`src/rtl/top_decoder.sv`:
```
// top_decoder: signed binary to registered three-digit seven-segment display
module top_decoder #(
    parameter int DW_IN = 8
) (
    input  logic             clk,
    input  logic             rst,
    input  logic [DW_IN-1:0] number,
    output logic             sign,
    output logic [6:0]       segments_hundreds,
    output logic [6:0]       segments_tens,
    output logic [6:0]       segments_units
);
    localparam logic [6:0] BLANK = 7'h7F;

    logic [DW_IN-1:0] mag;
    logic [11:0]      bcd;
    logic             sign_d, sign_q;
    logic [6:0]       hund_d, hund_q, tens_d, tens_q, units_d, units_q;

    // Active-low {g,f,e,d,c,b,a}; codes 10..15 cannot occur and show blank
    function automatic logic [6:0] seg7(input logic [3:0] d);
        case (d)
            4'd0: seg7 = 7'h40;
            4'd1: seg7 = 7'h79;
            4'd2: seg7 = 7'h24;
            4'd3: seg7 = 7'h30;
            4'd4: seg7 = 7'h19;
            4'd5: seg7 = 7'h12;
            4'd6: seg7 = 7'h02;
            4'd7: seg7 = 7'h78;
            4'd8: seg7 = 7'h00;
            4'd9: seg7 = 7'h10;
            default: seg7 = BLANK;
        endcase
    endfunction

    // Magnitude (most-negative value maps to 2^(DW_IN-1) unsigned) then shift-add-3 to BCD
    always_comb begin
        sign_d = number[DW_IN-1];
        mag    = sign_d ? ~number + DW_IN'(1) : number;
        bcd    = '0;
        for (int i = DW_IN - 1; i >= 0; i--) begin
            bcd[3:0]  = bcd[3:0]  >= 4'd5 ? bcd[3:0]  + 4'd3 : bcd[3:0];
            bcd[7:4]  = bcd[7:4]  >= 4'd5 ? bcd[7:4]  + 4'd3 : bcd[7:4];
            bcd[11:8] = bcd[11:8] >= 4'd5 ? bcd[11:8] + 4'd3 : bcd[11:8];
            bcd       = {bcd[10:0], mag[i]};
        end
        hund_d  = seg7(bcd[11:8]);
        tens_d  = seg7(bcd[7:4]);
        units_d = seg7(bcd[3:0]);
    end

    // Output registers: one-cycle latency, blanked while in reset
    always_ff @(posedge clk) begin
        if (rst) begin
            sign_q  <= 1'b0;
            hund_q  <= BLANK;
            tens_q  <= BLANK;
            units_q <= BLANK;
        end else begin
            sign_q  <= sign_d;
            hund_q  <= hund_d;
            tens_q  <= tens_d;
            units_q <= units_d;
        end
    end

    assign sign              = sign_q;
    assign segments_hundreds = hund_q;
    assign segments_tens     = tens_q;
    assign segments_units    = units_q;
endmodule

```
`config.mk`:
```
export PLATFORM = asap7
export DESIGN_NAME = top_decoder
export DESIGN_NICKNAME = d
export VERILOG_FILES = /design/src/rtl/top_decoder.sv
export SDC_FILE = /design/constraint.sdc
export NUM_CORES = 1
export LEC_CHECK = 0
export ABC_AREA = 1
export BUFFER_PORTS_ARGS = -buffer_cell BUFx4_ASAP7_75t_R
export CAP_MARGIN = 20
export CORE_MARGIN = 3
export CORE_UTILIZATION = 44
export CORNER = TC
export CTS_CLUSTER_SIZE = 12
export DETAILED_ROUTE_END_ITERATION = 12
export MAX_ROUTING_LAYER = M5
export PLACE_DENSITY_LB_ADDON = 0.15
export RECOVER_POWER = 25
export SYNTH_ARGS = -nofsm -noshare
export SYNTH_HDL_FRONTEND = slang
export SYNTH_SLANG_ARGS = --single-unit
```
`constraint.sdc`:
```
# times in ps, capacitances in fF
create_clock -name clk -period 800 [get_ports clk]
set_clock_uncertainty 10 [all_clocks]
set_input_delay 0 -clock clk [delete_from_list [all_inputs] [get_ports clk]]
set_output_delay 0 -clock clk [all_outputs]
set_load 5 [all_outputs]
```
==> After elaboration in Yosys (flattened, before gate mapping) <==
Memory sizes are Yosys's and may differ from the RTL's. A register that Yosys moved wholly into a read port is not among the register bits.
Cells that the tools add are included.
{ "totals": {"mem_bits_ro": 224, "ff_bits": 8, "out_inout_bits": 22, "n_memories": 2, "elab_cells": 33} }
{ "memory_table": {"columns": ["name", "depth", "word_bits", "read_ports", "rd_ports_with_merged_regs", "write_ports", "line_no", "text"], "rows": [
  ["(no name shown)", 16, 7, 1, 1, 0, "22", "case (d)"],
  ["(no name shown)", 16, 7, 1, 1, 0, "22", null]
]} }
{ "op_classes": {"muxes": 9, "n_addsub": 8, "eq_ne": 3, "reduce_logical": 1, "bitwise_logic": 1, "n_lt_le_gt_ge": 7} }
{ "op_table": {"columns": ["op", "n"], "rows": [
  ["$mux W4", 7],
  ["$pmux W7 S4", 1],
  ["$add A4 B2 Y4 const B", 5],
  ["$ge A4 B3 Y1 const B", 5],
  ["$add A3 B2 Y4 const B", 2],
  ["$add A8 B1 Y8 const B", 1],
  ["$mux W8", 1],
  ["$not A8 Y8", 1],
  ["$ge A3 B3 Y1 const B", 2],
  ["$eq A2 B2 Y1 const B", 2],
  ["$eq A2 B1 Y1 const B", 1],
  ["$logic_not A2 Y1", 1]
]} }

==> Depth between registers and ports, before layout <==
Gate-level depths: netlist (run 1).
{ "logic_depth": {"ltp_word": 15, "mapped_depth": 22} }

==> Least setup slack after synthesis (run 1) <==
No wires, ideal clock.
{ "synth_timing": {"path_kind": "input -> register", "start": "input number[0]", "end": "register units_q[2] (netlist: segments_units[2])", "setup_ps": 18.3, "required_time_ps": 771.7, "stages": 19, "arrival_time_ps": 433.9, "path_slack_ps": 337.8, "cell_sequence": "BUFx6f -> NOR2x2 -> AOI21x1 -> XOR2x2 -> OAI21x1 -> AOI21x1 -> NOR2x1 -> NOR2x1 -> AOI21x1 -> NAND2x1 -> AOI21x1 -> OAI21x1 -> NAND2x1 -> NAND2x2 -> XOR2x1 -> NAND2x1 -> NAND2x2 -> AND2x2 -> AO21x2"} }
{ "synth_between": {"elab_chain_cells": 13, "word_cells_on_any_way": 18, "cone_classes": "add/sub: 6; order compare: 5; mux: 6; bitwise: 1"} }
{ "synth_lines": {"columns": ["element", "line_no", "text"], "rows": [
  ["start: declaration", "7", "input logic [DW_IN-1:0] number,"],
  ["$not A8 Y8", "40", "mag = sign_d ? ~number + DW_IN'(1) : number;"],
  ["$add A8 B1 Y8", "40", null],
  ["$mux W8 *", "40", null],
  ["$add A3 B2 Y4 / $ge A3 B3 Y1 (equally long branches)", "43", "bcd[3:0] = bcd[3:0] >= 4'd5 ? bcd[3:0] + 4'd3 : bcd[3:0];"],
  ["$mux W4", "43", null],
  ["$add A4 B2 Y4 / $ge A4 B3 Y1 (equally long branches)", "43", null],
  ["$mux W4", "43", null],
  ["$add A4 B2 Y4 / $ge A4 B3 Y1 (equally long branches)", "43", null],
  ["$mux W4", "43", null],
  ["$ge A4 B3 Y1 / $add A4 B2 Y4 (equally long branches)", "43", null],
  ["$mux W4", "43", null],
  ["$add A4 B2 Y4 / $ge A4 B3 Y1 (equally long branches)", "43", null],
  ["$mux W4", "43", null],
  ["end: declaration", "18", "logic [6:0] hund_d, hund_q, tens_d, tens_q, units_d, units_q;"]
]} }
Every way passes the cells marked *; elsewhere a longest branch is shown, timed or not.
A chain may end at the register's enable or synchronous reset.

==> Worst setup path in the final report (run 1) <==
{ "layout_timing": {"start": "input number[7]", "end": "register units_q[2] (netlist: segments_units[2])"} }
{ "layout_between": {"elab_chain_cells": 13, "word_cells_on_any_way": 18, "cone_classes": "add/sub: 6; order compare: 5; mux: 6; bitwise: 1"} }
{ "layout_lines": {"columns": ["element", "line_no"], "rows": [
  ["$not A8 Y8", "40"],
  ["$add A8 B1 Y8", "40"],
  ["$mux W8 *", "40"],
  ["$add A3 B2 Y4 / $ge A3 B3 Y1 (equally long branches)", "43"],
  ["$mux W4", "43"],
  ["$ge A4 B3 Y1 / $add A4 B2 Y4 (equally long branches)", "43"],
  ["$mux W4", "43"],
  ["$add A4 B2 Y4 / $ge A4 B3 Y1 (equally long branches)", "43"],
  ["$mux W4", "43"],
  ["$add A4 B2 Y4 / $ge A4 B3 Y1 (equally long branches)", "43"],
  ["$mux W4", "43"],
  ["$ge A4 B3 Y1 / $add A4 B2 Y4 (equally long branches)", "43"],
  ["$mux W4", "43"]
]} }
Marks and branches as above.

==> results of run 1 <==
## worst max-delay path, delay by kind of cell
kind | cells | cell delay, ps
and+or+nand+nor | 7 | 158
AOI/OAI and AO/OA | 7 | 164
buffers and inverters | 5 | 100
xor gates and xnor gates | 2 | 81
## cell usage after synthesis
cell | n | area, sq um
INVx1 | 39 | 1.71
NOR2x1 | 24 | 2.10
OAI21x1 | 21 | 2.45
DFFHQNx1 | 18 | 5.25
AOI21x1 | 17 | 1.98
NAND2x1 | 15 | 1.31
AO21x1 | 10 | 0.875
XOR2x2 | 9 | 1.44
BUFx2 | 6 | 0.437
AOI211x1 | 5 | 0.875
AND2x2 | 4 | 0.350
INVx2 | 3 | 0.175
NAND2x2 | 3 | 0.437
NOR2x2 | 3 | 0.437
OR3x1 | 3 | 0.262
AO21x2 | 2 | 0.204
BUFx6f | 2 | 0.292
NAND3x1 | 2 | 0.321
OA21x2 | 2 | 0.204
OR2x2 | 2 | 0.175
AND3x1 | 1 | 0.0875
AO22x2 | 1 | 0.146
INVx3 | 1 | 0.0729
TIEHIx1 | 1 | 0.0437
XNOR2x2 | 1 | 0.160
XOR2x1 | 1 | 0.175
## layout by cell type, fill, tap and decap left out, types with 2 or more instances in the layout
master / n
OR2x2: 2
NOR2x1: 24
AND2x2: 4
NAND2x2: 3
BUFx2: 9
NAND3x1: 2
XOR2x2: 9
AO21x2: 2
INVx1: 39
INVx2: 3
AOI21x1: 17
AOI211x1: 5
OA21x2: 2
DFFHQNx1: 18
NOR2x2: 3
OAI21x1: 21
AO21x1: 10
OR3x1: 3
BUFx4: 31
NAND2x1: 15
## kinds of logic (layout without fill, tap and decap cells)
logic type             Yosys count  count (layout)
AO/OA/AOI/OAI                   58              58
AND/OR/NAND/NOR                 57              57
buffers and inverters           51              83
flip-flops                      18              18
XOR/XNOR                        11              11
other                            1               1
## state kept, by name, indices dropped and copies added, names as in the netlist
register,cells
segments_hundreds,3
sign,1
segments_tens,7
segments_units,7
## layout make-up
type	instances	area (sq um)	share of cell area, %
tap	50	1.46	5.50
clock buffer	3	0.219	0.825
sequential	18	5.25	19.8
timing repair buffer	37	3.60	13.6
inverter	43	1.95	7.37
multi-input combinational	126	14.0	52.8
tie	1	0.0437	0.165
## report_power, final
part           leakage [uW]  switching (uW)  internal [uW]
clock network      0.000205            6.95           3.91
registers           0.00409            1.68           37.5
logic                0.0152            60.2           38.4
total                0.0195            68.8           79.9
## per-layer routing
layer	share of wire, %	vias up
M6	0	0
M1	-	668
M2	40	742
M5	6.9	0
M3	45	42
M7	0	-
M4	8.2	18
## path summary, 6_finish.rpt
check                 start                end  slack, ps  cells past startpoint
setup / recovery  number[7]  segments_units[2]        311                     21
hold / removal    number[0]  segments_units[5]          1                      4
## per-stage QoR
stage	hold WS (ps)	cell area, sq um	std cells
floorplan	-20.6	22.0	196
global placement	12.7	25.9	269
detailed placement	12.5	25.9	269
CTS	0.188	26.5	278
global route	0.0730	26.5	278
finish	1.04	26.5	278
## timing repair
action	in CTS	in global routing
hold buffers	6	0
endpoints found under the setup margin	0	0
endpoints found under the hold margin	15	0
setup buffers	0	0
==> run summary, run 1 <==
The flow ran to the end, and the final reports show no timing, DRC or antenna violations. The post-layout net count is 240. The static leakage came out at 0.0195 uW. The register clock-pin slew on the reported worst setup and hold paths came out at 27 ps. The synthesis-stage register bit count is 18. After detailed routing, the average wire length per cell comes to 1.36 um. The via count of the first global-routing pass came out at 1,384. The relative slew slack is 76.0%. The sequential element share of the synthesized area is 23.9%. In this run the mean area of a mapped cell was 0.112 sq um. Global routing consumed, on the M4 layer, 1.07% of the routing resources. Counting along the longest clock path gives a buffer depth of 2. The count of max-cap constraint violations is 0.

The die is 13.1 um tall. The summed instance area of the synthesized netlist is 22.0 sq um. TritonCTS built the clock tree. The synthesized netlist devotes 8.10% of its cell area to XOR and XNOR gates. Setup repair after global routing left no endpoint under its margin. Buffers placed on the I/O ports in this run total 31. Summed over all nets, wire length on M3 after detailed routing comes to around 170 um. The core area is around 47 sq um. The final weighted congestion in routability-driven placement came out at roughly 0.51.

The number of sinks on the clock net is 18. The total grt overflow is 0. The largest net degree at the start of global routing is 10. Detailed routing inserted a total of 1,470 vias. The synthesis warning total came out at 1. The setup slack after placement is 291 ps. In this run the remaining antenna-violating nets after routing total 0. Traced cell by cell, the critical path runs through BUFx2, BUFx4, BUFx2, INVx2, AOI21x1, XOR2x2, INVx3, XOR2x2, NOR2x1, NOR2x1, AOI21x1, NOR2x2, OAI21x1, AOI21x1, NAND2x1, AOI21x1, OAI21x1, NAND2x1, NAND2x2, AND2x2, AO21x2.

The aggregate global-route resource usage is 3.60%. The utilization after layout came out at 56.0%. The layer flagged by global routing as most heavily used is M2. The detail-routed via count per cell came out at 5.29. In this run the count of I/O pins placed on the die edge is 32. The data required time of the critical path came out at 821 ps. The hold violation total from the final report is 0. The count of cell types in the netlist is 26. After detailed routing, the number of remaining DRC violations is 0.

The routed design has 377 um of wire. The path class of the tightest hold or removal check is in2reg. The final total power came out at 149 uW. For this run, global-route usage on M3 was measured as 5.35%. At the pin with the least slew margin, the transition time is 76.8 ps. After layout, the minimum clock period comes to 489 ps.

The row count came out at 25. CTS built an H-tree with a depth of 1. The startpoint class of the critical path is an input pin. The initial core utilization came out at 46.4%. The library cell contributing the largest single delay on the critical path is XOR2x2. Detailed placement finished with a half-perimeter wire length of 342 um.

The routed length on M2 came out at 149 um. The synthesized netlist devotes 30.7% of its cell area to compound gates. The filler cell count in the final layout is 273. The repair_antennas step left the layout with diodes totalling 0. The maximum vdd drop is 1.02 mV.

Timing would allow up to 2050 MHz. The maximum single-stage delay on the critical path came out at 48 ps. The most numerous cell type found on the critical path is AOI21x1. The final max-slew violation count is 0. The slack of the critical path is approximately 310 ps. The area of the die is 171 sq um.

Gates resized during post-CTS repair numbered 0. The synthesized netlist devotes 25.0% of its cell area to simple gates. The number of nets produced by synthesis came out at 206. Data arrives at the worst endpoint at between 500 and 600 ps. The post-route netlist has between 30% and 40% of its cells at a drive strength greater than 1. Power spread over the standard cell area amounts to 5610 mW/mm^2. The wire length of the first global-routing pass came out at 620 um.

Clock tree synthesis inserted a total of 3 buffers. The die is 13.1 um wide. Summed over all nets, wire length on M4 after detailed routing comes to around 31 um. The number of detailed-route iterations in the first pass is 2.

The final number of setup-violating endpoints came out at 0. The final worst-path cycle share came out at 61.1%. Adding up every negative setup slack in the final design gives 0 ps. The nature of the critical path endpoint is a flip-flop.

The worst-path maximum fanout came out at 6. The category of the critical setup timing path is in2reg. The area growth from synthesis to layout came out at 20.7%.

Summing the areas of all fa, ha and maj instances in the mapped netlist gives 0% of the synthesized area. The cell count after synthesis came out at 196. The count of routing violations after the opening detailed-route iteration came out at 28. By area, the combinational part of the netlist is dominated by compound AO/OA/AOI/OAI gates. In this run the clock root is driven by a BUFx2. In the global route stage, M2 resource usage came out at approximately 5.7%.
Power figures use the tool's default switching activity.
==> run 2: changes to the inputs <==
Settings changed: ABC_AREA 1 to 0.
Clock period 800 ps to 500 ps, I/O delays scaled along.
==> run 2 against run 1 <==
Effect of this change:
- die area grew 5.7%
- flip-flop and latch count is the same
- sequential power grew 38%
- clock power grew 61%
- via count grew 19%
- sequential share of layout area shrank 1.1 points
- global-route usage grew 0.52 points
==> run summary, run 2 <==
The number of top-level pins is 32 (unchanged). The final worst-path cycle share is between 70% and 80%. The TritonCTS clock tree is built (unchanged). The count of inserted antenna diode cells was 0 (unchanged).

The share of async-settable or async-resettable flops after synthesis is 0% (unchanged). The power density of the placed cells came out at 6360 mW/mm^2 (was 5610 mW/mm^2). Commonest non-fill, non-tap cells in the layout: BUFx4 (30), INVx1 (27), AO21x1 (21) (was INVx1 (39), BUFx4 (31), NOR2x1 (24)). The overall die height was 13.4 um (was 13.1 um). The count of routing violations after the opening detailed-route iteration is 101 (was 28). The count of max-cap constraint violations is 0 (unchanged). The data required time of the critical path came to 528 ps (was 821 ps). The quantity of I/O buffers inserted on ports came out at 31 (unchanged).

The flip-flop cell with the highest count after synthesis was DFFHQNx1 (unchanged). The most frequent cell after synthesis is INVx1 (unchanged). The compound-cell area share of the yosys netlist is 29.0% (was 30.7%). The half-perimeter wire length of the detailed placement result came out at 401 um (was 342 um). The final weighted congestion in routability-driven placement is 0.561 (was 0.509).

The detail-routed via count per cell came to 6.11 (was 5.29). The number of remaining DRC errors came out at 0 (unchanged). The final critical delay including setup and external delays came out at 388 ps. The wire length of the first global-routing pass came out at 770 um (was 620 um). The root buffer cell is BUFx2 (unchanged). The number of nets with antenna violations after detailed routing is 0 (unchanged). The portion of total power attributed to combinational logic is 59.9% (was 66.3%). The core area came out at 51.9 sq um (was 47.4 sq um).

Leading post-synthesis cells by cell area: DFFHQNx1 (22%), AO21x1 (7.6%), AND2x2 (6.5%) (was DFFHQNx1 (24%), OAI21x1 (11%), NOR2x1 (9.6%)). The count of cells resized by post-cts repair came out at 0 (unchanged). The startpoint class of the critical path is an input pin (unchanged).

The category of the critical setup timing path is in2reg (unchanged). The level count of the clock H-tree came to 1 (unchanged). The number of nets produced by synthesis is 222 (was 206). The area after detailed placement came out at 27.7 sq um (was 25.9 sq um). The filler cell count in the final layout is 291 (was 273). The switching portion of total power is 38.5% (was 46.3%).

The clock network fraction of total power came out at 9.8% (was 7.3%). Outcome: completed (unchanged). Chain of cells forming the critical path: BUFx4, OR4x1, OR2x2, OR3x2, NAND3x2, AO211x2, AND2x4, XNOR2x2, AND2x2, OA211x2, OR4x1 (was BUFx2, BUFx4, BUFx2, INVx2, AOI21x1, XOR2x2, INVx3, XOR2x2, NOR2x1, NOR2x1, AOI21x1, NOR2x2, OAI21x1, AOI21x1, NAND2x1, AOI21x1, OAI21x1, NAND2x1, NAND2x2, AND2x2, AO21x2).

The worst-path maximum fanout is 12 (was 6). The mean routed wirelength per cell is 1.66 um (was 1.36 um). The sequential element share of the synthesized area was 21.6% (was 23.9%).

The per-instance average area after synthesis came out at 0.115 sq um (was 0.112 sq um). The area growth from synthesis to layout came out at 15.8% (was 20.7%). The final number of setup-violating endpoints came out at 0 (unchanged). The area share of the leading cell type in the synthesized netlist is 21.6% (was 23.9%).

Setup repair after global routing missed its margin: false (unchanged). The area of the die came out at 180 sq um (was 171 sq um). The synthesis warning total is 1 (unchanged). The die width is 13.4 um (was 13.1 um).

The via count of the first global-routing pass came out at 1,604 (was 1,384). The dominant combinational cell family by area after synthesis was simple AND/OR/NAND/NOR gates (was compound AO/OA/AOI/OAI gates). The final standard cell area without fillers came to 28.1 sq um (was 26.5 sq um). The total wire length came out at 474 um (was 377 um). The row count is 26 (was 25). The share of final-layout standard cells stronger than drive strength 1 came to 44.9% (was 31.1%). The setup slack after placement was 67.6 ps (was 291 ps). The library cell contributing the largest single delay on the critical path was OR4x1 (was XOR2x2).

The post-layout net count is 246 (was 240). The nature of the critical path endpoint is a flip-flop (unchanged). The gate count after technology mapping is 212 (was 196). The net switching component of the power is 68.9 uW (was 68.8 uW). The total CTS buffers came out at 3 (unchanged). The relative slew slack came out at 78.9% (was 76.0%). The sequential power share came to 30.3% (was 26.4%).

The most common library cell in the layout ignoring fill and taps is BUFx4 (was INVx1). The slew at the pin closest to its max-slew limit came out at 67.4 ps (was 76.8 ps). The xor-xnor portion of the synthesized cell area is 5.28% (was 8.10%). The total grt overflow is 0 (unchanged). The static leakage was 0.0221 uW (was 0.0195 uW). The simple-gate share of the synthesized area was 33.9% (was 25.0%). The post-route worst hold slack is 2.71 ps (was 1.04 ps).

The count of buffering cells on the critical path with inverters included is 1 (was 5). The aggregate global-route resource usage was 4.12% (was 3.60%). The maximum vdd drop was 1.07 mV (was 1.02 mV). The summed instance area of the synthesized netlist came out at 24.3 sq um (was 22.0 sq um). The adder-cell share of the synthesized area came out at 0% (unchanged). The total number of vias is 1,748 (was 1,470). The largest net degree at the start of global routing is 18 (was 10). The count of cell types in the netlist came out at 38 (was 26).

The largest buffer count on any clock path is 2 (unchanged). The synthesis-stage register bit count is 18 (unchanged). The number of sinks on the clock net is 18 (unchanged).

The dominant cell type by count on the critical path is OR4x1 (was AOI21x1). The upper clock frequency limit is 2580 MHz. The final-layout setup total negative slack came out at 0 ps (unchanged). The gate family responsible for the most delay along the worst path is simple AND/OR/NAND/NOR gates (was compound AO/OA/AOI/OAI gates). The final max-slew violation count came out at 0 (unchanged). The cell type contributing the most total cell area after synthesis is DFFHQNx1 (unchanged). The class of the most critical hold timing path is in2reg (unchanged). Top cell types by occurrence after synthesis: INVx1 (27), AO21x1 (21), AND2x2 (18), DFFHQNx1 (18), BUFx2 (12) (was INVx1 (39), NOR2x1 (24), OAI21x1 (21), DFFHQNx1 (18), AOI21x1 (17)).

The register clock-pin slew on the reported worst setup and hold paths is 28 ps (was 27 ps). The hold violation total from the final report came out at 0 (unchanged). The slack of the critical path came out at 112 ps (was 311 ps). The number of detailed-route iterations in the first pass was 2 (unchanged). The signal arrival time at the worst endpoint came out at 416 ps (was 510 ps). The total internal power was 110 uW (was 79.9 uW). The initial core utilization is 46.8% (was 46.4%). The maximum single-stage delay on the critical path is 63 ps (was 48 ps).
-- run 2: cell count changes in the layout (fill, tap and decap cells not counted), sizes merged, moves of 11 or more --
cell / before / now
AO21: 12 / 23
AND2: 4 / 19
AOI21: 17 / 2
OAI21: 21 / 3
NOR2: 27 / 8
INV: 43 / 27
-- run 2: timing repair --
| action | in CTS | in global routing |
|---|---|---|
| hold buffers | 3 | 0 |
| setup buffers | 0 | 0 |
| hold endpoints to repair | 11 | 0 |
| setup endpoints to repair | 0 | 0 |
-- run 2: power groups by stage --
| stage | combinational, uW | sequential (uW) | clock (uW) |
|---|---|---|---|
| after floorplan | 87.3 | 55.9 | 0 |
| after global placement | 108 | 56.0 | 0 |
| after detailed placement | 108 | 56.0 | 0 |
| after CTS | 109 | 54.3 | 17.9 |
| after global routing | 113 | 54.6 | 19.1 |
| final | 107 | 54.2 | 17.6 |
-- run 2: per-layer routing --
metal	global-route usage [%]	vias to the layer above	wire length (um)
M1	-	775	-
M2	6.91	881	195
M3	6.25	81	219
M4	1.56	11	49
M5	0.580	0	9
M6	-	0	0
M7	-	-	0
-- run 2: path summary, 6_finish.rpt --
check / startpoint / endpoint / slack [ps] / cells past startpoint
setup / recovery: number[0] / segments_units[3] / 112 / 11
hold / removal: rst / segments_tens[1] / 3 / 3
-- run 2: final cells by class --
cell class              count  area (sq um)  area share, %
flip-flops and latches     18          5.25           18.7
multi-input cells         151          16.6           58.9
repair buffers             34          3.35           11.9
tie cells                   1        0.0437          0.155
inverters                  27          1.18           4.20
well taps                  52          1.52           5.39
clock buffers               3         0.219          0.777
-- run 2: cells by family after synthesis --
logic type | count (synthesis)
AND/OR/NAND/NOR | 83
XOR/XNOR | 8
flip-flops | 18
other | 1
buffers and inverters | 42
AO/OA/AOI/OAI | 60
-- run 2: metrics by stage --
| stage | util, % | power, uW | instances |
|---|---|---|---|
| after CTS | 54.2 | 181 | 286 |
| after global routing | 54.2 | 186 | 286 |
| after global placement | 53.4 | 164 | 280 |
| after detailed placement | 53.4 | 164 | 280 |
| final | 54.2 | 179 | 286 |
| after floorplan | - | 143 | 212 |
==> run 3: changes to the inputs <==
Clock period 500 ps to 370 ps, I/O delays scaled along.
==> run 3 against run 2 <==
Effect of this change:
- global-route usage grew 0.29 points
- non-clock buffer count is 37 higher
- sequential share of layout area decreased by 2.1 points
- total power rose by 50%
- combinational power up 53%
- design area is 13% higher
- count of clock-buffer cells in the layout increased by 1
- utilization is 6.8 points higher
- critical path type unchanged
- highest routed layer unchanged
==> run summary, run 3 (same netlist as run 2, synthesis figures left out) <==
The largest buffer count on any clock path is 2 (unchanged). The number of nets with antenna violations after detailed routing came to 0 (unchanged). The number of top-level pins is 32 (unchanged). The area growth from synthesis to layout is 30.3% (was 15.8%). Outcome: completed (unchanged).

Setup repair after global routing missed its margin: false (unchanged). The overall die height was 13.4 um (unchanged). The net switching component of the power came out at 99.4 uW (was 68.9 uW). The data required time of the critical path is 403 ps (was 528 ps). The number of sinks on the clock net is 18 (unchanged). The count of cells resized by post-cts repair was 0 (unchanged). The total internal power came out at 169 uW (was 110 uW). The slew at the pin closest to its max-slew limit came to 60.1 ps (was 67.4 ps). The startpoint class of the critical path is an input pin (unchanged).

The detail-routed via count per cell is 5.97 (was 6.11). The count of routing violations after the opening detailed-route iteration came out at 59 (was 101). The final number of setup-violating endpoints is 0 (unchanged). The termination of the worst setup path is segments_units[3] (unchanged). The maximum vdd drop is 1.68 mV (was 1.07 mV). The count of buffers added by post-CTS timing repair for setup is 0 (unchanged).

The number of hold buffers added after cts is 3 (unchanged). The largest net degree at the start of global routing was 13 (was 18). The number of remaining DRC errors came to 0 (unchanged). The count of max-cap constraint violations came out at 0 (unchanged). The start point of the critical path was number[1] (was number[0]).

The sequential power share came out at 27.3% (was 30.3%). The switching portion of total power is 37.1% (was 38.5%). The die width came out at 13.4 um (unchanged). The portion of total power attributed to combinational logic was 61.1% (was 59.9%). The level count of the clock H-tree is 1 (unchanged). The final max-slew violation count is 0 (unchanged). The number of detailed-route iterations in the first pass is 2 (unchanged).

The mean routed wirelength per cell came to 1.55 um (was 1.66 um). The register clock-pin slew on the reported worst setup and hold paths came out at 31 ps (was 28 ps). The aggregate global-route resource usage was 4.41% (was 4.12%).

The relative slew slack is 81.2% (was 78.9%). Commonest non-fill, non-tap cells in the layout: BUFx3 (34), BUFx4 (30), INVx1 (27) (was BUFx4 (30), INVx1 (27), AO21x1 (21)). The nature of the critical path endpoint is a flip-flop (unchanged). The worst path needs 346 ps of the cycle, external delays included. The category of the critical setup timing path is in2reg (unchanged). The start point of the worst min-delay path is rst (unchanged). The clock network fraction of total power is 11.6% (was 9.8%). The setup slack after placement came to -26.2 ps (was 67.6 ps).

The worst-path maximum fanout came out at 6 (was 12). The core area was 51.9 sq um (unchanged). The count of inserted antenna diode cells is 0 (unchanged). The post-layout net count came out at 283 (was 246). The static leakage was 0.0269 uW (was 0.0221 uW). The quantity of I/O buffers inserted on ports is 31 (unchanged).

The share of final-layout standard cells stronger than drive strength 1 is 52.6% (was 44.9%). The most common library cell in the layout ignoring fill and taps is BUFx3 (was BUFx4). The power density of the placed cells is 8470 mW/mm^2 (was 6360 mW/mm^2). The total wire length came out at 503 um (was 474 um).

The half-perimeter wire length of the detailed placement result is 429 um (was 401 um). The hold violation total from the final report came out at 0 (unchanged). The area of the die is 180 sq um (unchanged). The initial core utilization came to 46.8% (unchanged). The total CTS buffers is 3 (unchanged). The class of the most critical hold timing path is in2reg (unchanged). The wire length of the first global-routing pass came out at 828 um (was 770 um).

The signal arrival time at the worst endpoint is 379 ps (was 416 ps). The total grt overflow came to 0 (unchanged). The row count is 26 (unchanged). The final worst-path cycle share is 93.4%. The upper clock frequency limit is 2890 MHz. The final weighted congestion in routability-driven placement is 0.541 (was 0.561). The final total power is 268 uW (was 179 uW).

The via count of the first global-routing pass came to 1,789 (was 1,604). The slack of the critical path is 24.2 ps (was 112 ps). The root buffer cell is BUFx2 (unchanged). The total number of vias came out at 1,935 (was 1,748). The filler cell count in the final layout came to 302 (was 291).

The TritonCTS clock tree is built (unchanged).
==> run 3: changes by cell type in the layout (fill, tap and decap cells not counted) <==
cell / delta
BUFx3: +34
BUFx6f: +3
BUFx4f: +1
==> run 3: how the worst min path moves through the flow <==
stage	to	slack (ps)	depth (start not counted)
final	segments_hundreds[5]	16	5
after global routing	sign	15	4
after CTS	segments_hundreds[5]	14	5
after detailed placement	segments_hundreds[2]	16	1
after global placement	segments_hundreds[2]	16	1
after floorplan	segments_hundreds[2]	-21	0
==> run 3: area by class of cell <==
cell class / count / area, sq um / area share [%]
clock buffers: 4 / 0.335 / 1.06
inverters: 27 / 1.18 / 3.73
multi-input cells: 151 / 16.6 / 52.3
flip-flops and latches: 18 / 5.25 / 16.6
well taps: 52 / 1.52 / 4.79
tie cells: 1 / 0.0437 / 0.138
repair buffers: 71 / 6.77 / 21.4
==> run 3: metrics by stage <==
| step | cells | instance area (sq um) | hold slack [ps] | TNS (ps) | utilization (%) |
|---|---|---|---|---|---|
| finish | 324 | 31.7 | 15.7 | 0 | 61.0 |
| global placement | 317 | 31.1 | 16.1 | -94.5 | 60.0 |
| detailed placement | 317 | 31.1 | 16.2 | -130 | 60.0 |
| floorplan | 212 | 24.5 | -20.6 | -43.8 | - |
| CTS | 324 | 31.7 | 14.0 | 0 | 61.0 |
| global route | 324 | 31.7 | 15.1 | 0 | 61.0 |
==> run 3: critical path, stage by stage <==
cell	delay [ps]
BUFx4	25
OR4x1	54
OR2x2	32
OR3x2	40
NAND3x2	22
BUFx6f	22
OR3x2	25
AND2x4	23
XNOR2x2	40
AND2x2	23
OA211x2	34
OR4x1	37
==> run 3: power by group through the flow <==
stage	Combinational [uW]	Sequential [uW]	Clock, uW
after global placement	164	75.7	0
after CTS	165	73.3	31.2
after floorplan	118	75.6	0
after global routing	172	73.7	32.8
final	164	73.3	31.1
after detailed placement	165	75.8	0
==> run 3: per-layer routing <==
layer	routed length, um	vias to the layer above	track usage, %	part of all wire, %
M7	0	-	-	0
M6	0	0	-	0
M5	17	0	1.20	3.4
M4	42	15	1.03	8.3
M3	237	59	6.69	47
M2	206	1011	7.46	41
M1	-	850	-	-
